### src/rtl/tt_sweep_pkg.sv
// Shared types and sizes for the truth-table sweeper.
package tt_sweep_pkg;

    localparam int unsigned TT_WIDTH = 8;
    localparam int unsigned IDX_W    = 3;

    localparam logic [IDX_W-1:0] IDX_LAST = IDX_W'(TT_WIDTH - 1);

    typedef enum logic [1:0] {
        ST_IDLE   = 2'd0,
        ST_DRIVE  = 2'd1,
        ST_SAMPLE = 2'd2,
        ST_DONE   = 2'd3
    } state_e;

endpackage

### src/rtl/truth_table_sweeper_if.sv
// Control/result bus of the truth-table sweeper.
// Optional members o_fail_valid/o_first_fail exist when TT_SWEEP_FAIL_INFO_EN is defined.
interface truth_table_sweeper_if;
    import tt_sweep_pkg::*;

    logic                i_start;
    logic [TT_WIDTH-1:0] i_expected;
    logic                o_busy;
    logic                o_done;
    logic [TT_WIDTH-1:0] o_table;
    logic                o_match;
`ifdef TT_SWEEP_FAIL_INFO_EN
    logic                o_fail_valid;
    logic [IDX_W-1:0]    o_first_fail;
`endif

    modport master (
        output i_start,
        output i_expected,
        input  o_busy,
        input  o_done,
        input  o_table,
        input  o_match
`ifdef TT_SWEEP_FAIL_INFO_EN
        ,
        input  o_fail_valid,
        input  o_first_fail
`endif
    );

    modport slave (
        input  i_start,
        input  i_expected,
        output o_busy,
        output o_done,
        output o_table,
        output o_match
`ifdef TT_SWEEP_FAIL_INFO_EN
        ,
        output o_fail_valid,
        output o_first_fail
`endif
    );

endinterface

### src/rtl/tt_settle_counter.sv
// Loadable down-counter; terminal count flags the last settle cycle of a combination.
module tt_settle_counter #(
    parameter int unsigned MAX_COUNT = 2
) (
    input  logic i_clk,
    input  logic i_rst,
    input  logic i_load,
    input  logic i_dec,
    output logic o_tc_c
);

    localparam int unsigned CNT_W = (MAX_COUNT > 1) ? $clog2(MAX_COUNT) : 1;
    localparam logic [CNT_W-1:0] LOAD_VAL = CNT_W'(MAX_COUNT - 1);

    logic [CNT_W-1:0] cnt_q;
    logic [CNT_W-1:0] cnt_d;

    assign o_tc_c = (cnt_q == '0);

    always_comb begin
        cnt_d = cnt_q;
        if (i_load) begin
            cnt_d = LOAD_VAL;
        end else if (i_dec && !o_tc_c) begin
            cnt_d = cnt_q - 1'b1;
        end
    end

    always_ff @(posedge i_clk) begin
        if (i_rst) cnt_q <= '0;
        else       cnt_q <= cnt_d;
    end

endmodule

### src/rtl/truth_table_sweeper.sv
// Sweeps all 8 input combinations of a 3-input unit, captures its truth table and checks it.
// Define TT_SWEEP_FAIL_INFO_EN to report the index of the first mismatching combination.
module truth_table_sweeper
    import tt_sweep_pkg::*;
#(
    parameter int unsigned SETTLE_CYCLES = 2
) (
    input  logic i_clk,
    input  logic i_rst,
    input  logic i_y,
    output logic o_a,
    output logic o_b,
    output logic o_c,
    truth_table_sweeper_if.slave ctl
);

    state_e              state_q, state_d;
    logic [IDX_W-1:0]    idx_q, idx_d;
    logic [TT_WIDTH-1:0] exp_q, exp_d;
    logic [TT_WIDTH-1:0] table_q, table_d;
    logic [IDX_W-1:0]    stim_q, stim_d;
    logic                busy_q, busy_d;
    logic                done_q, done_d;
    logic                match_q, match_d;
    logic                fail_valid_q, fail_valid_d;
    logic [IDX_W-1:0]    first_fail_q, first_fail_d;
    logic                cnt_load_c;
    logic                cnt_dec_c;
    logic                settle_tc_c;

    tt_settle_counter #(
        .MAX_COUNT (SETTLE_CYCLES)
    ) u_settle (
        .i_clk  (i_clk),
        .i_rst  (i_rst),
        .i_load (cnt_load_c),
        .i_dec  (cnt_dec_c),
        .o_tc_c (settle_tc_c)
    );

    always_comb begin
        state_d      = state_q;
        idx_d        = idx_q;
        exp_d        = exp_q;
        table_d      = table_q;
        match_d      = match_q;
        fail_valid_d = fail_valid_q;
        first_fail_d = first_fail_q;
        cnt_load_c   = 1'b0;
        cnt_dec_c    = 1'b0;

        case (state_q)
            ST_IDLE: begin
                if (ctl.i_start) begin
                    exp_d        = ctl.i_expected;
                    table_d      = '0;
                    match_d      = 1'b0;
                    idx_d        = '0;
                    fail_valid_d = 1'b0;
                    first_fail_d = '0;
                    cnt_load_c   = 1'b1;
                    state_d      = ST_DRIVE;
                end
            end
            ST_DRIVE: begin
                cnt_dec_c = 1'b1;
                if (settle_tc_c) state_d = ST_SAMPLE;
            end
            ST_SAMPLE: begin
                table_d[idx_q] = i_y;
                if (i_y != exp_q[idx_q] && !fail_valid_q) begin
                    fail_valid_d = 1'b1;
                    first_fail_d = idx_q;
                end
                // Compare against the table including this last sample.
                if (idx_q == IDX_LAST) begin
                    match_d = (table_d == exp_q);
                    state_d = ST_DONE;
                end else begin
                    idx_d      = idx_q + 1'b1;
                    cnt_load_c = 1'b1;
                    state_d    = ST_DRIVE;
                end
            end
            ST_DONE: state_d = ST_IDLE;
            default: state_d = ST_IDLE;
        endcase

        busy_d = (state_d != ST_IDLE);
        done_d = (state_d == ST_DONE);
        stim_d = (state_d == ST_DRIVE || state_d == ST_SAMPLE) ? idx_d : '0;
    end

    always_ff @(posedge i_clk) begin
        if (i_rst) begin
            state_q      <= ST_IDLE;
            idx_q        <= '0;
            exp_q        <= '0;
            table_q      <= '0;
            stim_q       <= '0;
            busy_q       <= 1'b0;
            done_q       <= 1'b0;
            match_q      <= 1'b0;
            fail_valid_q <= 1'b0;
            first_fail_q <= '0;
        end else begin
            state_q      <= state_d;
            idx_q        <= idx_d;
            exp_q        <= exp_d;
            table_q      <= table_d;
            stim_q       <= stim_d;
            busy_q       <= busy_d;
            done_q       <= done_d;
            match_q      <= match_d;
            fail_valid_q <= fail_valid_d;
            first_fail_q <= first_fail_d;
        end
    end

    assign o_a         = stim_q[2];
    assign o_b         = stim_q[1];
    assign o_c         = stim_q[0];
    assign ctl.o_busy  = busy_q;
    assign ctl.o_done  = done_q;
    assign ctl.o_table = table_q;
    assign ctl.o_match = match_q;

`ifdef TT_SWEEP_FAIL_INFO_EN
    assign ctl.o_fail_valid = fail_valid_q;
    assign ctl.o_first_fail = first_fail_q;
`endif

endmodule

### src/flat_wrapper.sv
// flat-port wrapper written by rule: the top's interface ports become plain ports
module truth_table_sweeper_flat import tt_sweep_pkg::*;
#(
    parameter int unsigned SETTLE_CYCLES = 2
)
  (i_clk, i_rst, i_y, o_a, o_b, o_c, ctl_i_start, ctl_i_expected, ctl_o_busy, ctl_o_done, ctl_o_table, ctl_o_match);
  truth_table_sweeper_if ctl_i ();
  input  logic i_clk;
  input  logic i_rst;
  input  logic i_y;
  output logic o_a;
  output logic o_b;
  output logic o_c;
  input wire logic [$bits(ctl_i.i_start)-1:0] ctl_i_start;
  input wire logic [$bits(ctl_i.i_expected)-1:0] ctl_i_expected;
  output wire logic [$bits(ctl_i.o_busy)-1:0] ctl_o_busy;
  output wire logic [$bits(ctl_i.o_done)-1:0] ctl_o_done;
  output wire logic [$bits(ctl_i.o_table)-1:0] ctl_o_table;
  output wire logic [$bits(ctl_i.o_match)-1:0] ctl_o_match;
  assign ctl_i.i_start = ctl_i_start;
  assign ctl_i.i_expected = ctl_i_expected;
  assign ctl_o_busy = ctl_i.o_busy;
  assign ctl_o_done = ctl_i.o_done;
  assign ctl_o_table = ctl_i.o_table;
  assign ctl_o_match = ctl_i.o_match;
  truth_table_sweeper #(.SETTLE_CYCLES(SETTLE_CYCLES)) u_core (.i_clk(i_clk), .i_rst(i_rst), .i_y(i_y), .o_a(o_a), .o_b(o_b), .o_c(o_c), .ctl(ctl_i));
endmodule
### config.mk
export PLATFORM = ihp-sg13g2
export DESIGN_NAME = truth_table_sweeper_flat
export DESIGN_NICKNAME = d
export VERILOG_FILES = /design/src/rtl/tt_sweep_pkg.sv /design/src/rtl/truth_table_sweeper_if.sv /design/src/rtl/tt_settle_counter.sv /design/src/rtl/truth_table_sweeper.sv /design/src/flat_wrapper.sv
export SDC_FILE = /design/constraint.sdc
export NUM_CORES = 1
export LEC_CHECK = 0
export BUFFER_PORTS_ARGS = -buffer_cell sg13g2_buf_4
export CAP_MARGIN = 20
export CORE_UTILIZATION = 51
export CTS_CLUSTER_DIAMETER = 80
export DETAILED_ROUTE_END_ITERATION = 7
export HOLD_SLACK_MARGIN = 0.06
export PLACE_DENSITY_LB_ADDON = 0.2
export SLEW_MARGIN = 20
export SYNTH_ARGS = -nofsm -noshare
export SYNTH_HDL_FRONTEND = slang
export SYNTH_SLANG_ARGS = --single-unit
### constraint.sdc
create_clock -name i_clk -period 1 [get_ports i_clk]
set_clock_uncertainty 0.05 [all_clocks]
set_input_delay 0.05 -clock i_clk [delete_from_list [all_inputs] [get_ports i_clk]]
set_output_delay 0.05 -clock i_clk [all_outputs]
set_load 0.01 [all_outputs]
## Yosys cells after proc, flatten, opt, wreduce, memory -nomap -nowiden

Cells that the tools add are included.

| word-level totals | value |
|---|---|
| flip-flop bits (word level) | 28 |
| bits of input ports | 12 |
| output and inout bits | 14 |
| logic and storage cells | 56 |

| operators by class | value |
|---|---|
| $add $sub $neg | 2 |
| magnitude comparators | 2 |
| equal/unequal tests | 10 |
| muxes and demuxes | 21 |
| bitwise gates (word level) | 1 |
| reduce and logical (&&, ||, !) cells | 11 |

Operators with widths:

| cell | number |
|---|---|
| $pmux 8 s2 | 1 |
| $bwmux 8 | 1 |
| $eq 2x2->1 const B | 4 |
| $eq 8x8->1 | 1 |
| $mux 1 | 8 |
| $mux 8 | 1 |
| $pmux 2 s4 | 1 |
| $mux 2 | 3 |
| $mux 3 | 2 |
| $pmux 3 s2 | 1 |
| $reduce_bool 2->1 | 3 |
| $eq 2x1->1 const B | 2 |
| $lt 3x4->1 const B | 1 |
| $pmux 1 s2 | 2 |
| $reduce_and 2->1 | 2 |
| $add 3x1->3 const B | 1 |
| $demux 1 s3 | 1 |
| $eq 3x3->1 const B | 1 |
| $ge 3x1->1 const B | 1 |
| $reduce_and 3->1 | 1 |
| $logic_and 1x1->1 | 2 |
| $logic_not 2->1 | 1 |
| $ne 2x1->1 const B | 1 |
| $ne 2x2->1 const B | 1 |
| 4 further kinds | 4 |

## Longest topological paths before layout

Gate-level depths: netlist of run 1.

| logic depth | value |
|---|---|
| word-level depth | 8 |
| gate-level depth with buffers | 6 |
| gate-level depth less buffers | 5 |

## Hierarchy

From an unflattened synthesis of run 1, not the netlist that was laid out.

| unflattened totals | value |
|---|---|
| cells, all modules | 194 |
| area total of the unflattened synthesis | 2933.4 µm² |

Modules (own cells, without submodules):

| module | times used | cells each | area each (µm²) | sequential area each (µm²) |
|---|---|---|---|---|
| truth_table_sweeper | 1 | 188 | 2842.7 | 1322.7 |
| tt_settle_counter | 1 | 6 | 90.7 | 49.0 |

## Worst setup path after synthesis of run 1

No wires, ideal clock.

| timing path | value |
|---|---|
| path kind | register to register |
| start point | register u_core.state_q[0] |
| end point | register u_core.match_q (netlist: u_core.ctl.o_match) |
| setup time | 129 ps |
| arrival | 911 ps |
| data required time | 821 ps |
| path slack | -90 ps |
| stages on the path, launching flop included | 7 |
| path buffers | 1 |
| period minus slack after synthesis | 1090 ps |
| path through | dfrbpq_1 -> nand2b_2 -> buf_8 -> nor4_2 -> nand4_1 -> or4_1 -> o21ai_1 |

| on the way | value |
|---|---|
| cells in the longest elaborated chain, start to end | 3 |
| elaborated cells on any way between the ends | 7 |
| those cells by class | eq/ne (3); mux (1); reduce/logical (3) |

Ends and longest elaborated chain:

| element | line | text |
|---|---|---|
| from (decl) | truth_table_sweeper.sv:17 | `state_e state_q, state_d;` |
| from (signal assigned) | truth_table_sweeper.sv:107 | `state_q <= state_d;` |
| $eq 2x2->1 / $logic_not 2->1 (equally long branches) | truth_table_sweeper.sv:52 | `case (state_q)` |
| $ne 2x1->1 (no source line), or another cell as far along | -- |  |
| $reduce_and 3->1 (no source line) | -- |  |
| to (signal assigned) | truth_table_sweeper.sv:114 | `match_q <= match_d;` |
| to (decl) | truth_table_sweeper.sv:24 | `logic match_q, match_d;` |

Several ways; a longest one is shown, not always the timed one.
A chain may end at the register's enable or synchronous reset.

## Worst setup path in the final report of run 1

| timing path | value |
|---|---|
| start point | register u_core.idx_q[1] |
| end point | register u_core.match_q (netlist: u_core.ctl.o_match) |

| on the way | value |
|---|---|
| cells in the longest elaborated chain, start to end | 8 |
| elaborated cells on any way between the ends | 12 |
| those cells by class | order compare (2); eq/ne (3); mux (5); reduce/logical (2) |

Ends and longest elaborated chain:

| element | line | text |
|---|---|---|
| from (decl) | truth_table_sweeper.sv:18 | `logic [IDX_W-1:0] idx_q, idx_d;` |
| from (signal assigned) | truth_table_sweeper.sv:108 | `idx_q <= idx_d;` |
| $lt 3x4->1 (implied by the code) / $ge 3x1->1 (equally long branches) | truth_table_sweeper.sv:70 | `table_d[idx_q] = i_y;` |
| $logic_and 1x1->1 (implied by the code) | truth_table_sweeper.sv:70 |  |
| $mux 1 (implied by the code) | truth_table_sweeper.sv:70 |  |
| $demux 1 s3 | truth_table_sweeper.sv:70 |  |
| $bwmux 8 | truth_table_sweeper.sv:70 |  |
| $eq 8x8->1 | truth_table_sweeper.sv:77 | `match_d = (table_d == exp_q);` |
| $mux 1 | truth_table_sweeper.sv:76 | `if (idx_q == IDX_LAST) begin` |
| $pmux 1 s2 | truth_table_sweeper.sv:52 |  |

Several ways; a longest one is shown, not always the timed one. The select of a mux whose other input is x is not followed.

==> qor.tcl, run 1 <==
set qor(setup_viol) 6
set qor(areaGrowthSynthToFinish_pct) 41.7
set qor(final_nets) 296
set qor(drt.antenna.violating_nets) 0
set qor(critical_path_cell_by_cell) {buf_2, nand3b_1, mux2_1, nor2b_1, or4_1, o21ai_1}
set qor(vias_cell) 5.45
set qor(tapCellCount) 0
set qor(yosysWarnings) 1
set qor(netlist_top_cells_area) {dfrbpq_1 49%, nand2_1 6.2%, a21oi_1 5.8%}
set qor(synth_area_mm2) 0.00282
set qor(floorplan.io_pins) 26
set qor(max_freq_ghz) 0.865
set qor(utilization_pct) 75.2
set qor(ffs_latches_synth) 28
set qor(first_global_vias) 1582
set qor(globalRouteOverflowTotal) 0
set qor(cts-root-to-sink-buffers) 2
set qor(holdPathStages) 3
set qor(worstSetupPathDepth) 6
set qor(power.leakage_nw) 111
set qor(synth.top_cell.area_share_pct) 48.7
set qor(crit_family) {simple AND/OR/NAND/NOR gates}
set qor(required_worst_endpoint_ns) 1.02
set qor(diodes) 0
set qor(worst_path_largest_cell_delay_ns) 0.21
set qor(final_replace_weighted_congestion) 0.476
set qor(placeableCoreArea_mm2) 0.00531
set qor(start_kind) {flip-flop}
set qor(effective_utilization_at_floorplan_pct) 53.0
set qor(cts.htree.levels) 2
set qor(route.detailed.wl_per_inst_um) 20.8
set qor(final-max-slew-violation-count) 0
set qor(ir_drop_mv) 7.07
set qor(r2r.worst_path.cells) 6
set qor(timing.max_cap.violations) 0
set qor(synthesis.instances) 182
set qor(wirelength_metal2_um) 3140
set qor(timing.critical_path.arrival_ns) 1.17
set qor(floorplan.die.width_um) 109
set qor(route.metal4.wl_um) 324
set qor(cts.reportedPaths.clkPinSlew_ns) 0.05
set qor(max-slew-margin-rel_pct) 93.3
set qor(critical_path.reg2reg.startpoint) {u_core.idx_q[1]}
set qor(setup_total_negative_slack_ns) -0.331
set qor(yosysSeqAreaShare_pct) 48.7
set qor(p_per_area_mw_per_mm2) 569
set qor(fin_ws_ns) -0.156
set qor(dpl.cell_count) 258
set qor(drt-initial-drc-count) 91
set qor(drtPass1Iterations) 4
set qor(worst-path-buf-inv) 1
set qor(synth-main-ff-cell) {dfrbpq_1}
set qor(synth.distinct_cells) 29
set qor(totalWireLength_um) 5930
set qor(cell_type_with_the_largest_total_area_after_synthesis) {dfrbpq_1}
set qor(clock-sinks) 28
set qor(period_share_pct) 116
set qor(std_cell_rows) 19
set qor(synth_area_per_cell_um2) 15.5
set qor(crit_path_max_fanout) 4
set qor(post_route_cells_drive_above_1_share_pct) 24.2
set qor(detailroute.via_count) 1554
set qor(holdCritStartpoint) {ctl_i_start}
set qor(worst_path_max_delay_cell) {dfrbpq_2}
set qor(worst_skew_pair.late_latency_ns) 0.20
set qor(buffer_ports.inserted) 25
set qor(final_period_minus_worst_setup_slack_ns) 1.16
set qor(crit_type) {reg2reg}
set qor(synth_most_common_cell) {dfrbpq_1}
set qor(status) {complete, but fails checks}
set qor(holdCritPathClass) {in2reg}
set qor(end_kind) {flip-flop}
set qor(grt_antenna_before_repair) 0
set qor(chipHeight_um) 109
set qor(dp_hpwl_um) 4530
set qor(drv_fanout) 0
set qor(metal3_wirelength_um) 2460
set qor(timing_worst_slew_pin_value_ns) 0.169
set qor(setup_repair_after_global_routing_missed_its_margin) {yes}
set qor(grt.total_usage_pct) 7.20
set qor(ctsRootBufferMaster) {buf_4}
set qor(cts_tree) {built}
set qor(synth_top_cells_by_count) {28 x dfrbpq_1, 24 x nand2_1, 21 x nor2_1}
set qor(design.die.area_mm2) 0.0119
set qor(failed_checks) {setup timing}
set qor(numCtsBuffers) 5
set qor(timing.final.hold_violations) 0
set qor(drc) 0
set qor(grt_max_degree) 9
set qor(non_filler_instances) 285
set qor(grt_pass1_wl_um) 9600
set qor(critical_path.startpoint) {u_core.idx_q[1]}
==> sequential cells by signal, indices dropped and copies added (netlist names) <==
| name | cells |
|---|---|
| u_core.ctl.o_busy | 1 |
| u_core.ctl.o_done | 1 |
| u_core.ctl.o_match | 1 |
| u_core.ctl.o_table | 8 |
| u_core.exp_q | 8 |
| u_core.idx_q | 3 |
| u_core.state_q | 2 |
| u_core.stim_q | 3 |
| u_core.u_settle.cnt_q | 1 |
==> final timing paths <==
kind                                end  slack [ns]
hold / removal        u_core.ctl.o_busy        0.08
setup reg to reg     u_core.ctl.o_match       -0.16
hold reg to reg   u_core.u_settle.cnt_q        0.26
setup / recovery     u_core.ctl.o_match       -0.16
==> final cells by class <==
class / count / area, um2
clock buffer: 8 / 94.3
fill: 235 / 1320
inverter: 6 / 32.7
multi-input combinational: 137 / 1350
sequential: 28 / 1380
tie: 28 / 203
timing repair buffer: 78 / 927
==> routing by layer <==
metal   track usage, %  part of all wire (%)
Metal5               0                     0
Metal3            10.5                    41
Metal2            19.6                    53
Metal4               0                   5.5
==> what timing repair did <==
| item | CTS | global route |
|---|---|---|
| setup buffers | 6 | 6 |
| setup endpoints to repair | 11 | 23 |
| pin swaps | 5 | 14 |
| hold endpoints to repair | 13 | 0 |
| gates resized for setup | 4 | 23 |
| hold buffers | 9 | 0 |
| cloned | 0 | 0 |
==> through the flow <==
step / hold WS (ns) / total power, W / area [um2] / setup WS (ns)
floorplan: 0.106 / 0.00172 / 3060 / -0.0226
global placement: 0.158 / 0.00179 / 3590 / -0.0761
detailed placement: 0.163 / 0.00180 / 3590 / -0.103
CTS: 0.0684 / 0.00227 / 3890 / -0.0923
global route: 0.104 / 0.00235 / 3990 / -0.224
finish: 0.0836 / 0.00227 / 3990 / -0.156
==> power breakdown <==
group	total [W]	internal, W	switching (W)
Clock	0.000456	0.000219	0.000237
Sequential	0.00157	0.00156	0.0000176
Combinational	0.000242	0.000119	0.000123
==> cell usage in the layout, fill, tap and decap left out, types with 2 or more instances in the layout <==
master          n
or2_1           2
mux2_1          4
dfrbpq_2        4
and2_1          4
xnor2_1         3
nand2_2         5
dlygate4sd3_1   9
buf_4          32
nand2b_2        2
nand4_1         2
inv_1           6
nand3b_1        5
nor2b_1         3
nor2_1         17
nor2_2          4
buf_1          31
o21ai_1        14
nor2b_2         2
a22oi_1        10
xor2_1          2
nand2_1        20
tiehi          28
nand2b_1       10
a21oi_1        18
buf_8           4
and2_2          3
dfrbpq_1       24
buf_2          10
==> worst register-to-register path, stage delays in order, from the launching register on <==
cell and delay, ns:
dfrbpq_2 0.21, buf_2 0.09, nand3b_1 0.15, mux2_1 0.17
nor2b_1 0.04, or4_1 0.20, o21ai_1 0.10
==> logic make-up after synthesis <==
group / synth area share [%]
compound gates: 14.7
simple gates: 26.3
mux: 2.58
buf+inv: 4.90
other cells: 0.258
flops: 48.7
xor+xnor: 2.58
Power figures use the tool's default switching activity.
==> run 2: changes to the inputs <==
- CORE_UTILIZATION: 51 -> 56
- CTS_CLUSTER_SIZE: unset -> 6
- SETUP_SLACK_MARGIN: unset -> 0.15
- clock period: 1 -> 1.3 ns (I/O delays scaled with it)
==> run 2 against run 1 <==
The run now ends clean. First-iteration DRC count grew 66%. Total power is 26% lower. Combinational power decreased by 34%. Fmax grew 1.4%. Core utilization rose by 1.3 points. Critical endpoint unchanged. Die area decreased by 6.1%. Register-to-register slack gained 0.32 ns. Largest power group unchanged. Hold slack improved by 0.016 ns. Global-route usage down 0.46 points. Cell area is 8.0% lower.
==> qor.tcl, run 2 (synthesis gave the netlist of run 1 again) <==
set qor(status) {completed}
set qor(final_period_minus_worst_setup_slack_ns) 1.14
set qor(pre_cts_ws_ns) 0.108
set qor(flop2flop_setup_slack_ns) 0.16
set qor(vias_cell) 5.48
set qor(regToRegEndpoint) {u_core.ctl.o_match}
set qor(worst_path_max_delay_cell) {dfrbpq_2}
set qor(final_nets) 272
set qor(clock-sinks) 28
set qor(post_route_cells_drive_above_1_share_pct) 17.8
set qor(required_worst_endpoint_ns) 1.32
set qor(layout_commonest_cell) {buf_4}
set qor(utilization_pct) 76.5
set qor(worst-path-buf-inv) 1
set qor(metal3_wirelength_um) 2180
set qor(chipHeight_um) 106
set qor(diodes) 0
set qor(areaGrowthSynthToFinish_pct) 30.4
set qor(drv_fanout) 0
set qor(wirelength_metal2_um) 2660
set qor(route.metal4.wl_um) 307
set qor(timing.critical_path.arrival_ns) 1.16
set qor(ctsRootBufferMaster) {buf_4}
set qor(holdPathStages) 3
set qor(holdCritStartpoint) {ctl_i_start}
set qor(max-slew-margin-rel_pct) 92.1
set qor(buffer_ports.inserted) 25
set qor(dp_hpwl_um) 3970
set qor(grt_antenna_before_repair) 0
set qor(placeableCoreArea_mm2) 0.00480
set qor(layout.cells.most_common_list) {30 x buf_4, 28 x tiehi, 24 x nand2_1, 24 x dfrbpq_1, 21 x nor2_1}
set qor(floorplan.io_pins) 26
set qor(tapCellCount) 0
set qor(final-max-slew-violation-count) 0
set qor(totalWireLength_um) 5140
set qor(start_kind) {flip-flop}
set qor(drt-initial-drc-count) 151
set qor(timing_worst_slew_pin_value_ns) 0.197
set qor(cts.htree.levels) 2
set qor(critical_path.reg2reg.startpoint) {u_core.idx_q[2]}
set qor(std_cell_rows) 18
set qor(first_global_vias) 1389
set qor(drt.antenna.violating_nets) 0
set qor(period_share_pct) 87.7
set qor(drc) 0
set qor(setup_viol) 0
set qor(crit_type) {reg2reg}
set qor(route.detailed.wl_per_inst_um) 19.9
set qor(final_replace_weighted_congestion) 0.469
set qor(grt_max_degree) 9
set qor(cts-root-to-sink-buffers) 2
set qor(topRoutingLayerUsed) {Metal4}
set qor(holdPathEnd) {u_core.ctl.o_busy}
set qor(cts_tree) {built}
set qor(effective_utilization_at_floorplan_pct) 58.7
set qor(timing.hold.ws_ns) 0.0998
set qor(worst_skew_pair.late_latency_ns) 0.20
set qor(crit_family) {simple AND/OR/NAND/NOR gates}
set qor(max_freq_ghz) 0.878
set qor(grt.total_usage_pct) 6.74
set qor(crit_path_max_fanout) 6
set qor(fin_ws_ns) 0.160
set qor(drtPass1Iterations) 4
set qor(detailroute.via_count) 1414
set qor(critical_path_cell_by_cell) {buf_8, nand3_1, mux2_1, xnor2_1, nand4_1, o21ai_1}
set qor(power.leakage_nw) 92.9
set qor(setup_total_negative_slack_ns) 0
set qor(end_kind) {flip-flop}
set qor(fillCellCount) 224
set qor(timing.final.hold_violations) 0
set qor(setup_repair_after_global_routing_missed_its_margin) {yes}
set qor(timing.max_cap.violations) 0
set qor(grt_pass1_wl_um) 8090
set qor(numCtsBuffers) 5
set qor(worst_path_largest_cell_delay_ns) 0.23
set qor(ir_drop_mv) 3.60
set qor(floorplan.die.width_um) 106
set qor(holdCritPathClass) {in2reg}
set qor(r2r.worst_path.cells) 6
set qor(globalRouteOverflowTotal) 0
set qor(p_per_area_mw_per_mm2) 459
set qor(cts.reportedPaths.clkPinSlew_ns) 0.05
set qor(design.die.area_mm2) 0.0112
-- run 2: cell types whose count changed in the layout (fill, tap and decap cells not counted), sizes merged --
cell  before  now
buf       77   50
-- run 2: worst register-to-register path, stage delays in order, from the launching register on --
cell	delay, ns
dfrbpq_2	0.23
buf_8	0.09
nand3_1	0.12
mux2_1	0.18
xnor2_1	0.10
nand4_1	0.13
o21ai_1	0.11
-- run 2: per-layer routing --
| metal | up-vias | global-route usage [%] |
|---|---|---|
| Metal1 | 761 | - |
| Metal2 | 606 | 17.7 |
| Metal3 | 47 | 9.80 |
| Metal4 | 0 | 0.482 |
| Metal5 | - | 0 |
-- run 2: cell type report --
class,instances,area (um2),share of cell area [%]
inverter,6,32.7,0.889
multi-input combinational,137,1300,35.5
sequential,28,1380,37.5
clock buffer,5,72.6,1.98
tie,28,203,5.53
timing repair buffer,54,680,18.5
-- run 2: how the worst max path moves through the flow --
stage / from / to / slack, ns / cells past startpoint
3_3_place_gp: u_core.idx_q[2] / u_core.ctl.o_match / 0.15 / 6
2_1_floorplan: u_core.state_q[0] / u_core.ctl.o_match / 0.21 / 6
4_1_cts: u_core.state_q[0] / u_core.ctl.o_match / 0.16 / 5
5_1_grt: u_core.idx_q[2] / u_core.ctl.o_match / 0.07 / 6
3_5_place_dp: u_core.idx_q[2] / u_core.ctl.o_match / 0.11 / 6
6_report: u_core.idx_q[2] / u_core.ctl.o_match / 0.16 / 6
-- run 2: repair_timing --
item                                   in CTS  in global routing
hold buffers                                9                  0
setup buffers                               0                  5
setup endpoints to repair                   1                  6
endpoints found under the hold margin       9                  0
resized for setup                           5                  6
pin swaps                                   2                  2
-- run 2: through the flow --
step | power, W | cells | instance area, um2
global placement | 0.00136 | 239 | 3380
global route | 0.00174 | 258 | 3670
detailed placement | 0.00137 | 239 | 3380
floorplan | 0.00132 | 209 | 3010
CTS | 0.00169 | 253 | 3610
finish | 0.00169 | 258 | 3670
-- run 2: report_power, final --
| group | total (W) | switching (W) | internal, W |
|---|---|---|---|
| sequential | 0.00121 | 0.0000148 | 0.00120 |
| combinational | 0.000160 | 0.0000846 | 0.0000753 |
| clock | 0.000313 | 0.000171 | 0.000142 |
